[src/rtl/led_frame_tx_if.sv]
// Pixel-word handshake between the frame source (master) and led_frame_tx (slave).
interface led_frame_tx_if #(
   parameter int unsigned PIX_BITS = 16
);
   logic                pix_valid;
   logic                pix_ready;
   logic [PIX_BITS-1:0] pix_data;

   modport master (output pix_valid, output pix_data, input pix_ready);
   modport slave  (input pix_valid, input pix_data, output pix_ready);
endinterface

[src/rtl/led_frame_tx.sv]
// Serialises pixel words LSB-first onto DAI/DEN with a DCK at clk/2 for the LED driver.
// Define LED_TX_DCK_GATE_EN to hold DCK low outside frames; otherwise DCK free-runs.
module led_frame_tx #(
   parameter int unsigned PIX_BITS      = 16,
   parameter int unsigned PIX_PER_FRAME = 512,
   parameter int unsigned GAP_DCK       = 2
) (
   input  logic          clk,
   input  logic          rst,
   input  logic          frame_start,
   led_frame_tx_if.slave pix,
   output logic          DCK,
   output logic          DAI,
   output logic          DEN,
   output logic          Vsync,
   output logic          busy,
   output logic          frame_done
);
   localparam int unsigned BitW = (PIX_BITS > 1) ? $clog2(PIX_BITS) : 1;
   localparam int unsigned PixW = (PIX_PER_FRAME > 1) ? $clog2(PIX_PER_FRAME) : 1;

   typedef enum logic [2:0] {StIdle, StLoad, StShift, StGap, StDone} state_e;

   state_e              state_q;
   logic                dck_q, dai_q, den_q, vsync_q, busy_q, done_q;
   logic [PIX_BITS-1:0] shreg_q;
   logic [BitW-1:0]     bit_cnt_q;
   logic [PixW-1:0]     pix_cnt_q;
   logic [3:0]          gap_cnt_q;

   // A clk edge with dck_q high is a falling DCK edge: the only edge DAI/DEN may move on.
   assign pix.pix_ready = (state_q == StLoad) && dck_q;

   always_ff @(posedge clk) begin
      if (rst) begin
         state_q   <= StIdle;
         dck_q     <= 1'b0;
         dai_q     <= 1'b0;
         den_q     <= 1'b0;
         vsync_q   <= 1'b0;
         busy_q    <= 1'b0;
         done_q    <= 1'b0;
         shreg_q   <= '0;
         bit_cnt_q <= '0;
         pix_cnt_q <= '0;
         gap_cnt_q <= '0;
      end else begin
         done_q <= 1'b0;
`ifdef LED_TX_DCK_GATE_EN
         dck_q  <= busy_q ? ~dck_q : 1'b0;
`else
         dck_q  <= ~dck_q;
`endif
         unique case (state_q)
            StIdle: begin
               if (frame_start) begin
                  state_q <= StLoad;
                  busy_q  <= 1'b1;
`ifdef LED_TX_DCK_GATE_EN
                  dck_q   <= 1'b1;
`endif
               end
            end
            StLoad: begin
               // Capture and drive bit0 on the same falling edge: DEN rises 1 clk after accept.
               if (pix.pix_valid && dck_q) begin
                  dai_q     <= pix.pix_data[0];
                  den_q     <= 1'b1;
                  shreg_q   <= pix.pix_data >> 1;
                  bit_cnt_q <= '0;
                  state_q   <= StShift;
               end
            end
            StShift: begin
               if (dck_q) begin
                  if (bit_cnt_q == BitW'(PIX_BITS - 1)) begin
                     den_q     <= 1'b0;
                     dai_q     <= 1'b0;
                     gap_cnt_q <= '0;
                     state_q   <= StGap;
                  end else begin
                     bit_cnt_q <= bit_cnt_q + 1'b1;
                     dai_q     <= shreg_q[0];
                     shreg_q   <= shreg_q >> 1;
                  end
               end
            end
            StGap: begin
               // Leave on the rising edge so LOAD sees DCK high just before the gap's last fall.
               if (dck_q) begin
                  gap_cnt_q <= gap_cnt_q + 4'd1;
               end else if (gap_cnt_q == 4'(GAP_DCK - 1)) begin
                  if (pix_cnt_q == PixW'(PIX_PER_FRAME - 1)) begin
                     pix_cnt_q <= '0;
                     state_q   <= StDone;
                     busy_q    <= 1'b0;
                     done_q    <= 1'b1;
                     vsync_q   <= 1'b1;
`ifdef LED_TX_DCK_GATE_EN
                     dck_q     <= 1'b0;
`endif
                  end else begin
                     pix_cnt_q <= pix_cnt_q + 1'b1;
                     state_q   <= StLoad;
                  end
               end
            end
            StDone: begin
               state_q <= StIdle;
            end
            default: begin
               state_q <= StIdle;
            end
         endcase
      end
   end

   assign DCK        = dck_q;
   assign DAI        = dai_q;
   assign DEN        = den_q;
   assign Vsync      = vsync_q;
   assign busy       = busy_q;
   assign frame_done = done_q;
endmodule
[src/flat_wrapper.sv]
// flat-port wrapper written by rule: the top's interface ports become plain ports
module led_frame_tx_flat 
#(
   parameter int unsigned PIX_BITS      = 16,
   parameter int unsigned PIX_PER_FRAME = 512,
   parameter int unsigned GAP_DCK       = 2
)
  (clk, rst, frame_start, DCK, DAI, DEN, Vsync, busy, frame_done, pix_pix_valid, pix_pix_data, pix_pix_ready);
  led_frame_tx_if #(.PIX_BITS(PIX_BITS)) pix_i ();
  input  logic clk;
  input  logic rst;
  input  logic frame_start;
  output logic DCK;
  output logic DAI;
  output logic DEN;
  output logic Vsync;
  output logic busy;
  output logic frame_done;
  input wire logic [$bits(pix_i.pix_valid)-1:0] pix_pix_valid;
  input wire logic [$bits(pix_i.pix_data)-1:0] pix_pix_data;
  output wire logic [$bits(pix_i.pix_ready)-1:0] pix_pix_ready;
  assign pix_i.pix_valid = pix_pix_valid;
  assign pix_i.pix_data = pix_pix_data;
  assign pix_pix_ready = pix_i.pix_ready;
  led_frame_tx #(.PIX_BITS(PIX_BITS), .PIX_PER_FRAME(PIX_PER_FRAME), .GAP_DCK(GAP_DCK)) u_core (.clk(clk), .rst(rst), .frame_start(frame_start), .pix(pix_i), .DCK(DCK), .DAI(DAI), .DEN(DEN), .Vsync(Vsync), .busy(busy), .frame_done(frame_done));
endmodule
[config.mk]
export PLATFORM = asap7
export DESIGN_NAME = led_frame_tx_flat
export DESIGN_NICKNAME = d
export VERILOG_FILES = /design/src/rtl/led_frame_tx_if.sv /design/src/rtl/led_frame_tx.sv /design/src/flat_wrapper.sv
export SDC_FILE = /design/constraint.sdc
export NUM_CORES = 1
export LEC_CHECK = 0
export BUFFER_PORTS_ARGS = -buffer_cell BUFx2_ASAP7_75t_R
export CORE_UTILIZATION = 35
export CORNER = TC
export DETAILED_ROUTE_END_ITERATION = 10
export PLACE_DENSITY_LB_ADDON = 0.25
export SKIP_LAST_GASP = 1
export SLEW_MARGIN = 20
export SYNTH_ARGS = -nofsm -noshare
export SYNTH_HDL_FRONTEND = slang
export SYNTH_SLANG_ARGS = --single-unit
export TNS_END_PERCENT = 30
[constraint.sdc]
# times in ps, capacitances in fF
create_clock -name clk -period 500 [get_ports clk]
set_clock_uncertainty 5 [all_clocks]
set_input_delay 100 -clock clk [delete_from_list [all_inputs] [get_ports clk]]
set_output_delay 100 -clock clk [all_outputs]
set_load 10 [all_outputs]
==> metrics.txt, run 1 <==
status finished, final reports clean; max incr delay on CP around 71 ps; Worst Max-Slew Pin Slew 162.8 ps; Worst setup EP type output pin; die extent in x roughly 11 um; LEAKAGE approximately 29 nW; Synth top area share 39.40%; worst skew pair latency about 55 ps; post-cts repair resize count 0; XOR/XNOR Fraction of Synth Area under 10%; cell accounting for the most synthesized area DFFHQNx1; DR WL/cell about 1.7 um; vias in the first global route 2045; critical-path cell list INVx1 -> AND2x2 -> AND3x1 -> BUFx2; Final #Nets approximately 270; Num CTS Buffers 5; clk slew on worst S/H paths around 38 ps; setup repair bufs after CTS 0; Mapped Cells around 230; setup_tns 0 ps; Final min period between 300 and 400 ps; ratio of cells with drive above 1 in the final layout 31.75%; GR Util All Layers 5.289%; Clock Sink Count 41; synth warn 1; RSZ-0062 raised after global routing no; critical path's slowest cell DFFHQNx1; Hold Vio Cnt, Final 0; row cnt 34; sequential share of the synthesized area between 30% and 40%; period utilization roughly 74%; worst min path class flop to flop; Final Wtd Congestion 0.4960; post-placement cell area 33.48 um2; Pwr per Cell Area approximately 5900 nW/um2; peak supply drop between 1.5 and 2 mV; synth top area cells DFFHQNx1 39%, AOI211x1 8.6%, OA211x2 6.9%; Vias/cell between 6 and 7; CTS Hold Bufs 0; die area around 130 um2; Final ANT Viol Nets 0; dominant synthesized flop cell DFFHQNx1; IO buf count 26; Crit path max-delay family flip-flops; DR vias between 2k and 2.5k; synthesized-area fraction occupied by adder cells 0%; largest net degree at the start of global routing 25; Max Cap Viol 0; kind of critical path flop to output pin; initial DRC count 63; hpwl dp about 370 um; commonest cells in the netlist 41 x DFFHQNx1, 22 x INVx1, 22 x NAND2x1; clk buf depth 2; distinct cell type count after synthesis 25; drt drc 0; First-pass DRT Iterations 3; total wire length between 500 and 600 um; Arr. time, crit path around 260 ps; WP data required between 300 and 400 ps; final setup vio count 0; I/O Pins 27; Buffers & Inverters on Critical Path 2; Reg2Reg Setup Slack around 160 ps; effective utilization at floorplan approximately 36%; startpoint type of the worst setup path flop; flops & latches, synth 41; mapped cell area between 30 and 40 um2; n_diodes 0; global route total overflow 0; synthesized area per cell between 0.1 and 0.15 um2; top-count cell post-synth DFFHQNx1; Pwr Total between 0.0002 and 0.00025 W; first-pass GRT wire length 881 um; f_max roughly 2700 MHz; post-synthesis simple-gate area fraction about a quarter; Die H ~11 um; Core Area about 85 um2; H-tree level count 2; P&R area growth vs syn 13.12%; Max Slew Vio Count 0; final instance area 34.32 um2; Async SR Flop Fraction 0%; Clock Tree Root BUFx2; Slew headroom approximately half; CTS tree done; CP max FO 7; largest family of logic cells by synthesized area compound AO/OA/AOI/OAI gates; syn nets between 200 and 250; post-synthesis compound-gate area fraction roughly a quarter
[metrics by stage]
step	setup WS, ps	hold slack, ps	util (%)	instances
after floorplan	166.9	47.16	-	228
after global placement	164.7	48.80	39.49	312
after detailed placement	161.8	49.38	39.49	312
after CTS	129.8	48.34	40.49	320
after global routing	122.5	50.84	40.49	320
final	131.2	47.42	40.49	320
[cells in the final DEF (no fill, tap or decap), types with 6 or more instances in the layout]
cell / n
AND3x1: 14
OA211x2: 18
AND2x2: 12
INVx1: 22
AO21x1: 11
OR3x1: 10
NAND2x1: 22
BUFx2: 32
DFFHQNx1: 41
AOI211x1: 15
AND4x1: 6
OR4x1: 7
AOI21x1: 8
[cell families after synthesis]
family / count (synthesis)
AND/OR/NAND/NOR: 83
AO/OA/AOI/OAI: 63
XOR/XNOR: 5
flip-flops: 41
buffers and inverters: 36
[worst paths after layout]
kind | start | cells after the start | endpoint
worst max-delay path | u_core.DCK | 4 | pix_pix_ready
worst min-delay path | u_core.Vsync | 1 | u_core.Vsync
worst max register to register | u_core.state_q[1] | 5 | u_core.shreg_q[14]
worst min register to register | u_core.Vsync | 1 | u_core.Vsync
[routing by layer]
layer	part of all wire, %	vias to the layer above	wire length (um)	track usage (%)
M5	3.2	0	17	1.199
M2	42	1133	222	11.88
M4	5.1	26	27	1.831
M1	-	862	-	-
M7	0	-	0	0
M6	0	0	0	0
M3	49	67	260	10.83
[report_power, final]
part	internal (W)	total, W	switching (W)
logic	0.0000141	0.0000352	0.0000211
registers	0.000103	0.000105	0.00000264
clock network	0.0000288	0.0000605	0.0000317
[state kept, by name, indices dropped and copies added, names as in the netlist]
name and cells:
u_core.DAI 1, u_core.DCK 1, u_core.state_q 3, u_core.bit_cnt_q 4
u_core.busy 1, u_core.DEN 1, u_core.pix_cnt_q 9, u_core.gap_cnt_q 4
u_core.Vsync 1, u_core.frame_done 1, u_core.shreg_q 15
[area by class of cell]
cell class,instances,area (um2)
Timing Repair Buffer,29,2.216
Inverter,23,1.021
Multi-Input combinational cell,151,16.30
Fill cell,433,50.45
Sequential cell,41,11.96
Tap cell,68,1.983
Clock buffer,8,0.8456
Note: power is estimated with default switching activity, not from simulation.
==> run 2, diff against run 1 <==
--- a/config.mk
+++ b/config.mk
@@ -5,6 +5,7 @@
 export SDC_FILE = /design/constraint.sdc
 export NUM_CORES = 1
 export LEC_CHECK = 0
+export ABC_AREA = 1
 export BUFFER_PORTS_ARGS = -buffer_cell BUFx2_ASAP7_75t_R
 export CORE_UTILIZATION = 35
 export CORNER = TC
==> constraint.sdc (replaced) <==
# times in ps, capacitances in fF
create_clock -name clk -period 302 [get_ports clk]
set_clock_uncertainty 5 [all_clocks]
set_input_delay 60.4 -clock clk [delete_from_list [all_inputs] [get_ports clk]]
set_output_delay 60.4 -clock clk [all_outputs]
set_load 10 [all_outputs]
==> run 2 against run 1 <==
Net effect:
- die area rose by 14%
- clock-buffer cell count did not move
- clock power rose by 120%
- register-to-register slack got worse by 150 ps
- setup slack got worse by 120 ps
- combinational power rose to 7.9 times the previous value
- utilization rose by 0.31 points
- worst hold slack got worse by 28 ps
- global-route usage fell by 0.49 points
- area after synthesis rose by 17%
- sequential share of layout area fell by 5.6 points
- final cell count rose by 22%
- critical path type unchanged
- highest routed layer unchanged
==> metrics.txt, run 2 <==
vias in the first global route approximately 2.2k; worst skew pair latency ~56 ps; LEAKAGE approximately 35 nW; DRT M2 WL between 200 and 250 um; setup_tns 0 ps; hpwl dp a little over 400 um; distinct cell type count after synthesis 28; Max Slew Vio Count 0; GR Util All Layers under 10%; First-pass DRT Iterations 3; Hold Vio Cnt, Final 0; DR vias 2184; kind of critical path flop to output pin; H-tree level count 2; final setup vio count 0; Largest Register u_core.shreg_q; global route total overflow 0; startpoint type of the worst setup path flop; Arr. time, crit path approximately 220 ps; IO buf count 26; f_max between 3000 and 4000 MHz; Vias/cell 5.600; Clock Sink Count roughly 40; I/O Pins 27; ratio of cells with drive above 1 in the final layout about a third; Final #Nets between 300 and 400; mapped cell area ~36 um2; effective utilization at floorplan a little over a third; CP max FO 3; synth top area cells DFFHQNx1 34%, NOR2x1 7.6%, OAI21x1 7.6%; Pwr per Cell Area ~15000 nW/um2; peak supply drop 4.597 mV; WP data required 237 ps; Final ANT Viol Nets 0; commonest cells in the netlist 41 x DFFHQNx1, 31 x NOR2x1, 30 x INVx1; Core Area 100.3 um2; row cnt 37; total wire length between 500 and 600 um; CTS Hold Bufs 0; Clock Tree Root BUFx2; synth warn 1; die extent in x ~12 um; P&R area growth vs syn 15.23%; Max Cap Viol 0; PnR worst setup slack ~13 ps; n_diodes 0; Mapped Cells roughly 280; Regs by FF count u_core.shreg_q: 15 flops, u_core.pix_cnt_q: 9 flops; M4 Wirelength 30 um; largest net degree at the start of global routing 31; commonest non-fill, non-tap cell in the layout DFFHQNx1; period utilization between 90% and 100%; flops & latches, synth 41; CTS tree done; placement-stage worst setup slack approximately 1.6 ps; max FFs per register 15; worst min path class input pin to flop; Slew headroom approximately three quarters; Final min period between 200 and 300 ps; die area between 100 and 150 um2; syn nets a little over 300; RSZ-0062 raised after global routing yes; synthesized area per cell between 0.1 and 0.15 um2; Num CTS Buffers 5; clk slew on worst S/H paths approximately 40 ps; sequential share of the synthesized area between 30 and 40%; dominant synthesized flop cell DFFHQNx1; drt drc 0; DR WL/cell 1.377 um; top sig layer M5; Worst setup EP type output pin; Fill cells ~530; Hold WS approximately 19 ps; clk buf depth 2; Die H 12.08 um; M3 WL post-DR approximately 260 um; top-count cell post-synth DFFHQNx1; Final Wtd Congestion ~0.50; most frequent cells in the layout 39 x DFFHQNx1, 30 x INVx1, 30 x NOR2x1, 30 x BUFx2, 25 x NAND2x1; Async SR Flop Fraction 0%; status finished, final reports clean; cell accounting for the most synthesized area DFFHQNx1; Synth top area share about a third; initial DRC count 37; first-pass GRT wire length 946 um; Worst Max-Slew Pin Slew 77.00 ps
run 2: cell type report:
cell class | instances | area [um2] | share of cell area, %
Multi-Input combinational cell | 197 | 21.01 | 51.32
Timing Repair Buffer | 35 | 2.931 | 7.158
Sequential cell | 41 | 11.98 | 29.27
Tap cell | 74 | 2.158 | 5.271
Clock buffer | 8 | 1.210 | 2.956
Inverter | 35 | 1.648 | 4.024
run 2: kinds of logic after synthesis:
group / Yosys count / synth area share (%)
buffers and inverters: 45 / 7.386
AND/OR/NAND/NOR: 120 / 35.82
flip-flops: 41 / 33.65
AO/OA/AOI/OAI: 77 / 23.14
run 2: per-stage QoR:
stage                     util [%]  instance area [um2]   power, W  std cells
after floorplan                  -                35.53  0.0004796        283
after global placement       39.09                39.22  0.0004993        378
after detailed placement     39.09                39.22  0.0005004        378
after CTS                    40.50                40.63  0.0006311        388
after global routing         40.80                40.94  0.0006559        390
final                        40.80                40.94  0.0006342        390
run 2: power by group:
part,switching (W),internal [W],total (W),leakage [nW]
Clock,0.0000568,0.0000773,0.000134,1.67
Combinational,0.000166,0.000113,0.000279,24.2
Sequential,0.0000204,0.000200,0.000221,9.16
run 2: what timing repair did:
item | CTS | global route
endpoints found under the setup margin | 2 | 9
resized for setup | 2 | 2
setup buffers | 2 | 2
run 2: worst max-delay path: stages (launching register included):
cell and delay (ps):
DFFHQNx2 82, NAND3x2 33, NOR2x1 19, BUFx3 34
run 2: final timing paths:
kind | from | to | slack [ps] | depth (start not counted)
setup / recovery | u_core.state_q[2] | pix_pix_ready | 13 | 3
hold / removal | pix_pix_data[15] | u_core.shreg_q[14] | 19 | 3
setup reg to reg | u_core.state_q[1] | u_core.shreg_q[3] | 13 | 9
hold reg to reg | u_core.busy | u_core.busy | 47 | 1
run 2: layer usage:
metal  up-vias  GRT usage, %
M1         967             -
M7           -             0
M3          48         9.465
M4          19         1.945
M2        1150         10.57
M6           0             0
M5           0         1.509
==> run 3, diff against run 2 <==
--- a/config.mk
+++ b/config.mk
@@ -9,6 +9,7 @@
 export BUFFER_PORTS_ARGS = -buffer_cell BUFx2_ASAP7_75t_R
 export CORE_UTILIZATION = 35
 export CORNER = TC
+export CTS_BUF_LIST = BUFx4_ASAP7_75t_R BUFx8_ASAP7_75t_R
 export DETAILED_ROUTE_END_ITERATION = 10
 export PLACE_DENSITY_LB_ADDON = 0.25
 export SKIP_LAST_GASP = 1
==> run 3 against run 2 <==
Net effect:
- fmax is 2.9% lower
- clock-buffer cell count down 3
- critical endpoint unchanged
- register-to-register slack better by 3 ps
- combinational power decreased by 3%
- worst hold slack better by 1.9 ps
- global-route usage barely moved
- power fell by 7.9%
- critical path depth unchanged
==> metrics.txt, run 3 (same netlist as run 2, synthesis figures left out) <==
combinational power share between 40% and 50%; effective utilization at floorplan between 30% and 40%; die extent in x approximately 12 um; period utilization 98.73%; GR Util All Layers 4.783%; WP data required 237 ps; Die H around 12 um; Net Switching 0.0002419 W; Reg2Reg Setup Slack about 16 ps; vias in the first global route 2226; Final Wtd Congestion 0.4997; n_diodes 0; f_max ~3400 MHz; Final min period ~300 ps; switch share between 40% and 50%; P&R area growth vs syn 13.13%; worst skew pair latency ~57 ps; Buffers & Inverters on Critical Path 1; Largest Register u_core.shreg_q; total wire length 531 um; max FFs per register 15; Final ANT Viol Nets 0; CTS tree done; clk buf depth 2; worst min path class input pin to flop; critical path's slowest cell DFFHQNx2; Pwr per Cell Area 14540 nW/um2; H-tree level count 2; I/O Pins 27; IO buf count 26; Hold Crit Endpoint u_core.shreg_q[14]; drt drc 0; Hold Vio Cnt, Final 0; Slew headroom about three quarters; largest net degree at the start of global routing 31; placement-stage worst setup slack between 1.5 and 2 ps; Crit path max-delay family flip-flops; First-pass DRT Iterations 3; RSZ-0062 raised after global routing yes; PnR worst setup slack 3.822 ps; Num CTS Buffers 5; DR WL/cell around 1.4 um; kind of critical path flop to output pin; Max Slew Vio Count 0; peak supply drop between 4 and 5 mV; Hold WS roughly 21 ps; most frequent cells in the layout 39 x DFFHQNx1, 30 x INVx1, 30 x NOR2x1; LEAKAGE 33.66 nW; startpoint type of the worst setup path flop; clk slew on worst S/H paths 25 ps; Regs by FF count u_core.shreg_q: 15 flops, u_core.pix_cnt_q: 9 flops; DR vias roughly 2.2k; first-pass GRT wire length roughly 950 um; global route total overflow 0; RR Endpoint u_core.shreg_q[12]; die area roughly 150 um2; commonest non-fill, non-tap cell in the layout DFFHQNx1; WHS Path Cells 3; CP max FO 5; Clock Sink Count roughly 40; Worst Max-Slew Pin Slew 78.63 ps; Core Area roughly 100 um2; HP Start pix_pix_data[15]; Vias/cell between 5 and 6; initial DRC count 52; clock share of power between 15 and 20%; Fill cells 531; CTS Hold Bufs 0; Arr. time, crit path 233 ps; Worst setup EP type output pin; critical-path cell list NAND3x2 -> NOR2x1 -> BUFx2; hpwl dp 405.5 um; worst r2r path cells 8; Final #Nets 333; Max Cap Viol 0; Crit Reg-Reg Startpoint u_core.state_q[0]; Pwr Total a little under 0.0006 W; max incr delay on CP around 80 ps; ratio of cells with drive above 1 in the final layout around a third; final setup vio count 0; Clock Tree Root BUFx4; row cnt 37; status finished, final reports clean; P_int approximately 0.00034 W; share of power burned in registers about two fifths
run 3: changes by cell type in the layout (fill, tap and decap cells not counted), sizes merged:
cell  change
BUF       -5
INV       +3
run 3: power groups by stage:
stage	sequential [W]	clock, W	combinational, W
4_1_cts	0.000224	0.0000918	0.000271
5_1_grt	0.000225	0.0000967	0.000285
2_1_floorplan	0.000228	0	0.000251
6_report	0.000223	0.0000902	0.000271
3_3_place_gp	0.000231	0	0.000269
3_5_place_dp	0.000230	0	0.000270
run 3: worst max-delay path by stage:
stage                           start                   to  cells past startpoint
detailed placement  u_core.state_q[2]  u_core.gap_cnt_q[2]                      6
global placement    u_core.state_q[1]  u_core.gap_cnt_q[3]                      7
CTS                 u_core.state_q[0]        pix_pix_ready                      4
global route        u_core.state_q[2]        pix_pix_ready                      3
finish              u_core.state_q[2]        pix_pix_ready                      3
floorplan           u_core.state_q[0]   u_core.shreg_q[10]                      8
run 3: per-layer routing:
metal | share of wire [%] | vias to the layer above | track usage [%] | wire (um)
M1 | - | 963 | - | -
M7 | 0 | - | 0 | 0
M2 | 44 | 1158 | 10.64 | 232
M3 | 48 | 44 | 9.402 | 253
M4 | 5.5 | 20 | 1.945 | 29
M6 | 0 | 0 | 0 | 0
M5 | 3.0 | 0 | 1.425 | 16
run 3: what timing repair did:
action                                 in CTS  in global routing
pin swaps                                   0                  0
resized for setup                           2                  1
setup endpoints to repair                   1                  3
endpoints found under the hold margin       0                  0
setup buffers                               0                  2
run 3: cell type report:
| cell class | instances | area, um2 | share of cell area, % |
|---|---|---|---|
| tap | 74 | 2.158 | 5.368 |
| clock inverter | 3 | 0.2041 | 0.5078 |
| inverter | 35 | 1.648 | 4.099 |
| multi-input combinational | 197 | 21.01 | 52.27 |
| timing repair buffer | 33 | 2.683 | 6.674 |
| sequential | 41 | 11.98 | 29.82 |
| clock buffer | 5 | 0.5103 | 1.269 |
run 3: worst reg2reg max path: cells and delay by family (launching register included):
family          cells  stage delay [ps]
buf+inv             2               52
simple gates        4               76
compound gates      2               61
flops               1               81
run 3: through the flow:
step,TNS (ps),std cells,utilization [%],cell area (um2)
2_1_floorplan,0,283,-,35.53
3_3_place_gp,0,378,39.09,39.22
3_5_place_dp,0,378,39.09,39.22
4_1_cts,0,386,39.83,39.96
5_1_grt,-2.785,388,40.06,40.20
6_report,0,388,40.06,40.20
